File: config.mk
export PLATFORM = asap7
export DESIGN_NAME = uart_cmd_bridge_flat
export DESIGN_NICKNAME = d
export VERILOG_FILES = /design/src/rtl/uart_cmd_bridge_if.sv /design/src/rtl/uart_cmd_bridge.sv /design/src/flat_wrapper.sv
export SDC_FILE = /design/constraint.sdc
export NUM_CORES = 1
export LEC_CHECK = 0
export ABC_AREA = 0
export BUFFER_PORTS_ARGS = -buffer_cell BUFx2_ASAP7_75t_R
export CAP_MARGIN = 20
export CELL_PAD_IN_SITES_DETAIL_PLACEMENT = 2
export CELL_PAD_IN_SITES_GLOBAL_PLACEMENT = 2
export CORE_MARGIN = 3
export CORE_UTILIZATION = 41
export CORNER = TC
export CTS_CLUSTER_SIZE = 30
export DETAILED_ROUTE_END_ITERATION = 7
export PLACE_DENSITY_LB_ADDON = 0.1
export SLEW_MARGIN = 20
export SYNTH_ARGS = -nofsm -noshare
export SYNTH_HDL_FRONTEND = slang
export SYNTH_SLANG_ARGS = --single-unit
File: constraint.sdc
# times in ps, capacitances in fF
create_clock -name clk -period 680 [get_ports clk]
set_clock_uncertainty 5 [all_clocks]
set_input_delay 68 -clock clk [delete_from_list [all_inputs] [get_ports clk]]
set_output_delay 68 -clock clk [all_outputs]
set_load 1 [all_outputs]
File: src/rtl/uart_cmd_bridge_if.sv
// Bus side of the UART command bridge: one request (read or write) held
// until the slave returns bus_ack.
interface uart_cmd_bridge_if #(
  parameter int ADDR_W = 16,
  parameter int DATA_W = 32
) ();
  logic [ADDR_W-1:0] bus_addr;
  logic [DATA_W-1:0] bus_wdata;
  logic              bus_we;
  logic              bus_re;
  logic [DATA_W-1:0] bus_rdata;
  logic              bus_ack;

  modport master (output bus_addr, bus_wdata, bus_we, bus_re,
                  input  bus_rdata, bus_ack);
  modport slave  (input  bus_addr, bus_wdata, bus_we, bus_re,
                  output bus_rdata, bus_ack);
endinterface

File: src/rtl/uart_cmd_bridge.sv
// ASCII command bridge: "R<addr>" / "W<addr><data>" in hex from the UART RX
// FIFO become one bus access; the result goes back out the UART TX FIFO.
//
// state | meaning
// ------+---------------------------------------------------------------
// IDLE  | wait for a command letter, skip CR/LF/space
// ADDR  | collect ADDR_W/4 hex address digits
// DATA  | collect DATA_W/4 hex write-data digits
// BUS   | hold bus_re/bus_we until bus_ack or the wait timer expires
// RESP  | push the response bytes (hex read data, 'K' or '!')
// ERR   | push a single '?' for a malformed command
module uart_cmd_bridge #(
  parameter int ADDR_W  = 16,
  parameter int DATA_W  = 32,
  parameter int TIMEOUT = 255
) (
  input  logic                    clk,
  input  logic                    reset_n,
  input  logic                    rx_empty,
  input  logic [7:0]              r_data,
  output logic                    rd_uart,
  input  logic                    tx_full,
  output logic [7:0]              w_data,
  output logic                    wr_uart,
  output logic                    busy,
  uart_cmd_bridge_if.master       bus
);

  localparam int ADIG = ADDR_W / 4;
  localparam int DDIG = DATA_W / 4;

  localparam logic [2:0] IDLE = 3'd0;
  localparam logic [2:0] ADDR = 3'd1;
  localparam logic [2:0] DATA = 3'd2;
  localparam logic [2:0] BUS  = 3'd3;
  localparam logic [2:0] RESP = 3'd4;
  localparam logic [2:0] ERR  = 3'd5;

  logic [2:0]        state;
  logic              op_rd;
  logic [3:0]        dig_cnt;
  logic [15:0]       tmo_cnt;
  logic [ADDR_W-1:0] addr_q;
  logic [DATA_W-1:0] wdata_q;
  logic [DATA_W-1:0] resp_q;
  logic [DATA_W-1:0] resp_nxt;
  logic [4:0]        rx_hex;
  logic              fetch;

  // {valid, nibble} for an ASCII hex digit of either case
  function automatic logic [4:0] hex_dec(input logic [7:0] c);
    if (c >= 8'h30 && c <= 8'h39)
      hex_dec = {1'b1, c[3:0]};
    else if ((c >= 8'h41 && c <= 8'h46) || (c >= 8'h61 && c <= 8'h66))
      hex_dec = {1'b1, c[3:0] + 4'd9};
    else
      hex_dec = 5'd0;
  endfunction

  // nibble to uppercase ASCII hex
  function automatic logic [7:0] hex_enc(input logic [3:0] n);
    hex_enc = (n < 4'd10) ? (8'h30 + {4'h0, n}) : (8'h37 + {4'h0, n});
  endfunction

  // RX is only popped while parsing; reset gating keeps the strobe low even
  // though IDLE is a fetch state
  assign fetch    = (state == IDLE) || (state == ADDR) || (state == DATA);
  assign rd_uart  = reset_n & fetch & ~rx_empty;
  assign wr_uart  = ((state == RESP) || (state == ERR)) & ~tx_full;
  assign busy     = (state != IDLE);
  assign rx_hex   = hex_dec(r_data);
  assign resp_nxt = resp_q << 4;

  // bus request is a pure decode of BUS so an async reset drops it at once
  assign bus.bus_re    = (state == BUS) & op_rd;
  assign bus.bus_we    = (state == BUS) & ~op_rd;
  assign bus.bus_addr  = addr_q;
  assign bus.bus_wdata = wdata_q;

  // command parser, bus sequencer and response generator
  always_ff @(posedge clk or negedge reset_n) begin
    if (!reset_n) begin
      state   <= IDLE;
      op_rd   <= 1'b0;
      dig_cnt <= '0;
      tmo_cnt <= '0;
      addr_q  <= '0;
      wdata_q <= '0;
      resp_q  <= '0;
      w_data  <= '0;
    end else begin
      case (state)
        IDLE: if (rd_uart) begin
          dig_cnt <= '0;
          if (r_data == 8'h52 || r_data == 8'h72) begin
            op_rd <= 1'b1;
            state <= ADDR;
          end else if (r_data == 8'h57 || r_data == 8'h77) begin
            op_rd <= 1'b0;
            state <= ADDR;
          end else if (!(r_data == 8'h0D || r_data == 8'h0A || r_data == 8'h20)) begin
            w_data <= 8'h3F;
            state  <= ERR;
          end
        end
        ADDR: if (rd_uart) begin
          if (!rx_hex[4]) begin
            w_data <= 8'h3F;
            state  <= ERR;
          end else begin
            addr_q <= (addr_q << 4) | ADDR_W'(rx_hex[3:0]);
            if (dig_cnt == 4'(ADIG - 1)) begin
              dig_cnt <= '0;
              tmo_cnt <= 16'(TIMEOUT - 1);
              state   <= op_rd ? BUS : DATA;
            end else begin
              dig_cnt <= dig_cnt + 4'd1;
            end
          end
        end
        DATA: if (rd_uart) begin
          if (!rx_hex[4]) begin
            w_data <= 8'h3F;
            state  <= ERR;
          end else begin
            wdata_q <= (wdata_q << 4) | DATA_W'(rx_hex[3:0]);
            if (dig_cnt == 4'(DDIG - 1)) begin
              dig_cnt <= '0;
              tmo_cnt <= 16'(TIMEOUT - 1);
              state   <= BUS;
            end else begin
              dig_cnt <= dig_cnt + 4'd1;
            end
          end
        end
        BUS: begin
          if (bus.bus_ack) begin
            if (op_rd) begin
              resp_q  <= bus.bus_rdata;
              w_data  <= hex_enc(bus.bus_rdata[DATA_W-1 -: 4]);
              dig_cnt <= 4'(DDIG - 1);
            end else begin
              w_data  <= 8'h4B;
              dig_cnt <= '0;
            end
            state <= RESP;
          end else if (tmo_cnt == '0) begin
            w_data  <= 8'h21;
            dig_cnt <= '0;
            state   <= RESP;
          end else begin
            tmo_cnt <= tmo_cnt - 16'd1;
          end
        end
        // dig_cnt counts the response bytes still to follow the current one
        RESP: if (wr_uart) begin
          if (dig_cnt == '0) begin
            state <= IDLE;
          end else begin
            dig_cnt <= dig_cnt - 4'd1;
            resp_q  <= resp_nxt;
            w_data  <= hex_enc(resp_nxt[DATA_W-1 -: 4]);
          end
        end
        ERR: if (wr_uart) state <= IDLE;
        default: state <= IDLE;
      endcase
    end
  end

endmodule
File: src/flat_wrapper.sv
// flat-port wrapper written by rule: the top's interface ports become plain ports
module uart_cmd_bridge_flat 
#(
  parameter int ADDR_W  = 16,
  parameter int DATA_W  = 32,
  parameter int TIMEOUT = 255
)
  (clk, reset_n, rx_empty, r_data, rd_uart, tx_full, w_data, wr_uart, busy, bus_bus_addr, bus_bus_wdata, bus_bus_we, bus_bus_re, bus_bus_rdata, bus_bus_ack);
  uart_cmd_bridge_if #(.ADDR_W(ADDR_W), .DATA_W(DATA_W)) bus_i ();
  input  logic clk;
  input  logic reset_n;
  input  logic rx_empty;
  input  logic [7:0] r_data;
  output logic rd_uart;
  input  logic tx_full;
  output logic [7:0] w_data;
  output logic wr_uart;
  output logic busy;
  output wire logic [$bits(bus_i.bus_addr)-1:0] bus_bus_addr;
  output wire logic [$bits(bus_i.bus_wdata)-1:0] bus_bus_wdata;
  output wire logic [$bits(bus_i.bus_we)-1:0] bus_bus_we;
  output wire logic [$bits(bus_i.bus_re)-1:0] bus_bus_re;
  input wire logic [$bits(bus_i.bus_rdata)-1:0] bus_bus_rdata;
  input wire logic [$bits(bus_i.bus_ack)-1:0] bus_bus_ack;
  assign bus_bus_addr = bus_i.bus_addr;
  assign bus_bus_wdata = bus_i.bus_wdata;
  assign bus_bus_we = bus_i.bus_we;
  assign bus_bus_re = bus_i.bus_re;
  assign bus_i.bus_rdata = bus_bus_rdata;
  assign bus_i.bus_ack = bus_bus_ack;
  uart_cmd_bridge #(.ADDR_W(ADDR_W), .DATA_W(DATA_W), .TIMEOUT(TIMEOUT)) u_core (.clk(clk), .reset_n(reset_n), .rx_empty(rx_empty), .r_data(r_data), .rd_uart(rd_uart), .tx_full(tx_full), .w_data(w_data), .wr_uart(wr_uart), .busy(busy), .bus(bus_i));
endmodule
# Yosys cells after proc, flatten, opt, wreduce, memory -nomap -nowiden
# Index checks and enable logic that the tools add are counted.
# op_classes
n_shift	0
n_eq_ne	38
add_sub_neg	8
div	0
reduce_logical	29
muxes	62
magnitude_cmp	8
multipliers	0
bitwise	10
# op_table
op	n
$mux W16	8
$mux W28	4
$mux W8	13
$pmux W28 S2	1
$mux W3	16
$pmux W16 S3	1
$mux W4	11
$eq A8 B7 Y1 const B	4
$ne A2 B2 Y1 const B	16
$or A32 B4 Y32	1
$pmux W8 S4	1
$add A6 B4 Y7 const A	4
$pmux W4 S5	1
$reduce_and A10 Y1	2
$pmux W3 S6	1
$reduce_and A9 Y1	2
$eq A8 B4 Y1 const B	2
$ge A8 B7 Y1 const B	2
$le A8 B7 Y1 const B	2
$logic_not A16 Y1	1
$or A16 B4 Y16	1
$sub A16 B1 Y16 const B	1
$mux W5	2
$ne A3 B3 Y1 const B	3
other kinds (28)	55
# word_totals
romBits	0
latchBits	0
n_memories	0
in_bits	45
output_inout_bits	61
word_cells	163
mem_bits_rw	0
reg_bits	108

# Depth between registers and ports, before layout
# depth
ltp_word	8
depth_mapped	9
ltp_nobuf	6

# Worst setup path after synthesis
# OpenSTA, ideal clock, no wires.
# synth_path
kind	reg2reg
start	reg u_core.tmo_cnt[0]
end	reg u_core.w_data[5]
setup_ps	26.9
path_buffers	0
period_less_slack_ps	332.4
arrival_ps	300.4
path_stages_with_launch	7
required_time_ps	648.1
slack_ps	347.6
cell_sequence	DFFASRHQNx1 -> AND4x1 -> AND4x2 -> NOR2x2 -> OR3x1 -> OR4x1 -> OAI21x1
# synth_via
elab_chain_cells	3
# synth_lines
element	line_no	text
start: declaration	uart_cmd_bridge.sv:42	logic [15:0] tmo_cnt;
start signal: assignment	uart_cmd_bridge.sv:114	tmo_cnt <= 16'(TIMEOUT - 1);
start signal: assignment	uart_cmd_bridge.sv:129	tmo_cnt <= 16'(TIMEOUT - 1);
start signal: assignment	uart_cmd_bridge.sv:152	tmo_cnt <= tmo_cnt - 16'd1;
$logic_not A16 Y1	uart_cmd_bridge.sv:147	end else if (tmo_cnt == '0) begin
$ne A3 B3 Y1 (no line)	-	
$reduce_and A10 Y1 (no line)	-	
end signal: assignment	uart_cmd_bridge.sv:140	w_data <= hex_enc(bus.bus_rdata[DATA_W-1 -: 4]);
end signal: assignment	uart_cmd_bridge.sv:162	w_data <= hex_enc(resp_nxt[DATA_W-1 -: 4]);
end: declaration	uart_cmd_bridge.sv:23	output logic [7:0] w_data,
# No other way between the ends.
# A chain may end at the register's enable or synchronous reset.

# Worst setup path in the final report
# layout_path
start	reg u_core.state[0]
end	reg u_core.resp_q[23]
# layout_via
elab_chain_cells	5
word_cells_on_any_way	12
cone_classes	eq/ne: 7; mux: 1; bitwise: 1; reduce/logical: 3
# layout_lines
element	line_no	text
start: declaration	uart_cmd_bridge.sv:39	logic [2:0] state;
start signal: assignment	uart_cmd_bridge.sv:115	state <= op_rd ? BUS : DATA;
$eq A3 B3 Y1, on equally long branches	uart_cmd_bridge.sv:69, uart_cmd_bridge.sv:92	
$logic_or A1 B1 Y1	uart_cmd_bridge.sv:69	assign wr_uart = ((state == RESP) || (state == ERR)) & ~tx_full;
$and A1 B1 Y1	uart_cmd_bridge.sv:69	
$ne A2 B2 Y1 (no line)	-	
$reduce_and A5 Y1 (no line)	-	
end signal: assignment	uart_cmd_bridge.sv:139	resp_q <= bus.bus_rdata;
end signal: assignment	uart_cmd_bridge.sv:161	resp_q <= resp_nxt;
end: declaration	uart_cmd_bridge.sv:45	logic [DATA_W-1:0] resp_q;
# Parallel ways exist; a longest one is shown, timed or not.

==> summary.txt <==
Yosys
  • XOR/XNOR Fraction of Synth Area: 0.01271
  • Seq/Total Area, Yosys: 0.4591
  • Yosys cell types: 37
  • Top post-synthesis cells by count: 107 x DFFASRHQNx1, 97 x INVx1, 69 x OA21x2
  • Synth area leader: DFFASRHQNx1
  • Top_reg_cell synth: DFFASRHQNx1
  • Complex-gate fraction of the synthesized area: 0.2414
  • Share of the synthesized area in the top cell type: 0.4591
  • Adder-Cell Fraction of Synth Area: 0
  • Fraction of the mapped netlist area in simple logic gates: 0.2018
  • Ys Warns: 1
  • Cell with the most instances after synthesis: DFFASRHQNx1
  • Synth Cell Area: 88.36 um^2
  • Largest family of logic cells by synthesized area: compound AO/OA/AOI/OAI gates
  • Seq cells post-synth: 107
  • Async set or reset register ratio after synthesis: 1.000
  • Post-synthesis cell count: 636
  • Synth top area cells: DFFASRHQNx1 46%, OA21x2 8.0%, NAND2x1 5.0%
  • Syn avg cell area: 0.1389 um^2

Timing
  • RSZ-0062 raised after global routing: false
  • Tcrit/Tclk final: 0.7205
  • Final setup violation count: 0
  • Min Tclk post-route: 489.9 ps
  • Setup TNS: 0 ps
  • Final Hold Fails: 0
  • Final slew viol count: 0
  • Max-slew headroom: 0.2658
  • F_max: 2.041 GHz
  • Slew @ Worst Pin: 235.0 ps

Finish
  • Diode count: 0
  • Finished Core Util: 0.4915
  • Register area: 40.56 um^2
  • Final Non-Filler Cells: 934
  • Cell area after layout: 102.9 um^2
  • Share of layout cells above drive strength 1: 0.3128
  • # fillers: 1422
  • Layout Area Growth over Synthesis: 16.50%
  • Area of the multi-input gates: 40.28 um^2
  • Fin nets: 868

GRT
  • First-pass GRT wire length: 3.592 mm
  • Largest net degree at the start of global routing: 68
  • GRT Overall Usage: 0.06443
  • Vias in the first global route: 6529
  • GRT overflow: 0

Critical path
  • Startpoint Class: register
  • WP data arrival: 533 ps
  • Category of the worst setup path capture point: register
  • WP data required: 723 ps
  • CP Class: reg2reg
  • Crit-path max FO: 24

Job
  • Max Cap Violations: 0

Power
  • Sequential share of power: 0.388
  • Int Power: 0.4700 mW
  • Part of the power in the clock network: 0.133
  • VDD IR max: 2.258 mV
  • Leak pwr: 74.34 nW
  • Sw frac: 0.4154
  • Gate power share: 0.479
  • Pwr dens: 7812 nW/um^2
  • Switch Pwr: 0.3341 mW

Clock network
  • Worst-skew pair later-pin latency: 68 ps
  • Clock tree root buffer cell: BUFx4
  • H-tree levels: 3
  • Setup Buffers After CTS: 0
  • Hold-fix buffers at CTS: 0
  • Maximum buffer depth of the clock tree: 2
  • Num CTS Buffers: 9
  • Clock Sinks: 107
  • Post-cts repair resize count: 0
  • CTS tree: done
  • Worst-path clk slew: 32 ps

Route
  • M3 WL: 1.127 mm
  • DRT Pass-1 Iters: 3
  • DRC: 0
  • Antenna Violating Nets Remaining: 0
  • M4 WL post-DR: 222 um
  • Initial DRC count: 169
  • DR WL/cell: 2.498 um
  • Routed WL: 2.333 mm
  • Routed M2 length: 886 um
  • Via Count: 6626
  • Via-per-instance ratio: 7.094

Placed design
  • DP Area: 100.9 um^2
  • Hpwl dp: 1.751 mm
  • Placed insts: 918
  • IO buf count: 104
  • GP Congestion: 0.5383

Die
  • Die height: 20.68 um
  • Core area: 209.4 um^2
  • IO Count: 106
  • Die Wd: 20.68 um
  • Die footprint: 427.6 um^2
  • Initial Utilization: 0.4219
  • FP Rows: 53

Min path
  • Worst hold path class: in2async

Outcome
  • Outcome: complete, no violations
-- cells by family after synthesis --
kind of cell,Yosys count
AO/OA/AOI/OAI,192
AND/OR/NAND/NOR,193
buffers and inverters,135
XOR/XNOR,7
other,2
flip-flops,107
-- placed cells by master (no fill, tap or decap), types with 13 or more instances in the layout --
cell | synthesis | layout
INVx1 | 97 | 97
BUFx2 | 30 | 105
NAND2x1 | 51 | 51
TIEHIx1 | 1 | 107
AND3x1 | 27 | 27
AO21x1 | 22 | 22
OR3x1 | 51 | 51
AND4x1 | 13 | 13
OA21x2 | 69 | 69
OA211x2 | 37 | 37
AOI21x1 | 32 | 32
DFFASRHQNx1 | 107 | 107
-- final timing paths --
kind                                                from                                   end  slack [ps]  cells after the start
setup / recovery             u_core.state[0]$_DFFE_PN0P_         u_core.resp_q[23]$_DFFE_PN0P_         190                      5
hold / removal                                   reset_n  u_core.bus.bus_wdata[15]$_DFFE_PN0P_           3                      1
setup reg to reg             u_core.state[0]$_DFFE_PN0P_         u_core.resp_q[23]$_DFFE_PN0P_         190                      5
hold reg to reg            u_core.resp_q[11]$_DFFE_PN0P_         u_core.resp_q[11]$_DFFE_PN0P_          50                      1
max in group asynchronous                        reset_n         u_core.dig_cnt[3]$_DFFE_PN0P_         545                      2
min in group clk                        bus_bus_rdata[0]          u_core.resp_q[0]$_DFFE_PN0P_          13                      2
-- critical path, cell delays in order (launching register included) --
cell and delay [ps]:
DFFASRHQNx1 109, INVx1 51, AND3x1 77, AOI221x1 114, OA211x2 91, AOI21x1 15
-- stage by stage --
step	hold WS [ps]	power (mW)	setup slack, ps
2_1_floorplan	41.84	0.6273	347.6
3_3_place_gp	51.75	0.6963	196.9
6_report	2.519	0.8042	190.1
4_1_cts	5.779	0.8113	194.8
3_5_place_dp	52.25	0.7056	197.4
5_1_grt	0.1961	0.8408	175.5
-- power groups by stage --
| stage | registers, mW | clock network, mW | logic [mW] |
|---|---|---|---|
| finish | 0.312 | 0.107 | 0.385 |
| global route | 0.317 | 0.114 | 0.409 |
| CTS | 0.312 | 0.109 | 0.390 |
| detailed placement | 0.318 | 0 | 0.388 |
| global placement | 0.315 | 0 | 0.381 |
| floorplan | 0.295 | 0 | 0.332 |
-- state kept, by name, summed over array words and instances (netlist names) --
| name | flops |
|---|---|
| u_core.bus.bus_wdata | 32 |
| u_core.resp_q | 28 |
| u_core.bus.bus_addr | 16 |
| u_core.tmo_cnt | 16 |
| u_core.w_data | 7 |
| u_core.dig_cnt | 4 |
| u_core.state | 3 |
| u_core.op_rd | 1 |
-- final cells by class --
type	instances	share of cell area
Sequential cell	107	0.3941
Multi-Input combinational cell	392	0.3914
Timing Repair Buffer	108	0.07776
Tie cell	108	0.04589
Inverter	97	0.04122
Tap cell	106	0.03003
Clock buffer	13	0.01431
Clock inverter	3	0.005382
-- layer usage --
layer  part of all wire  track usage  vias up
M1                    -            -     2449
M2                 0.38       0.1371     3807
M3                 0.48       0.1291      300
M4                0.095      0.02658       70
M5                0.041      0.02094        0
M6                    0            0        0
M7                    0            0        -
Note: power is estimated with default switching activity, not from simulation.
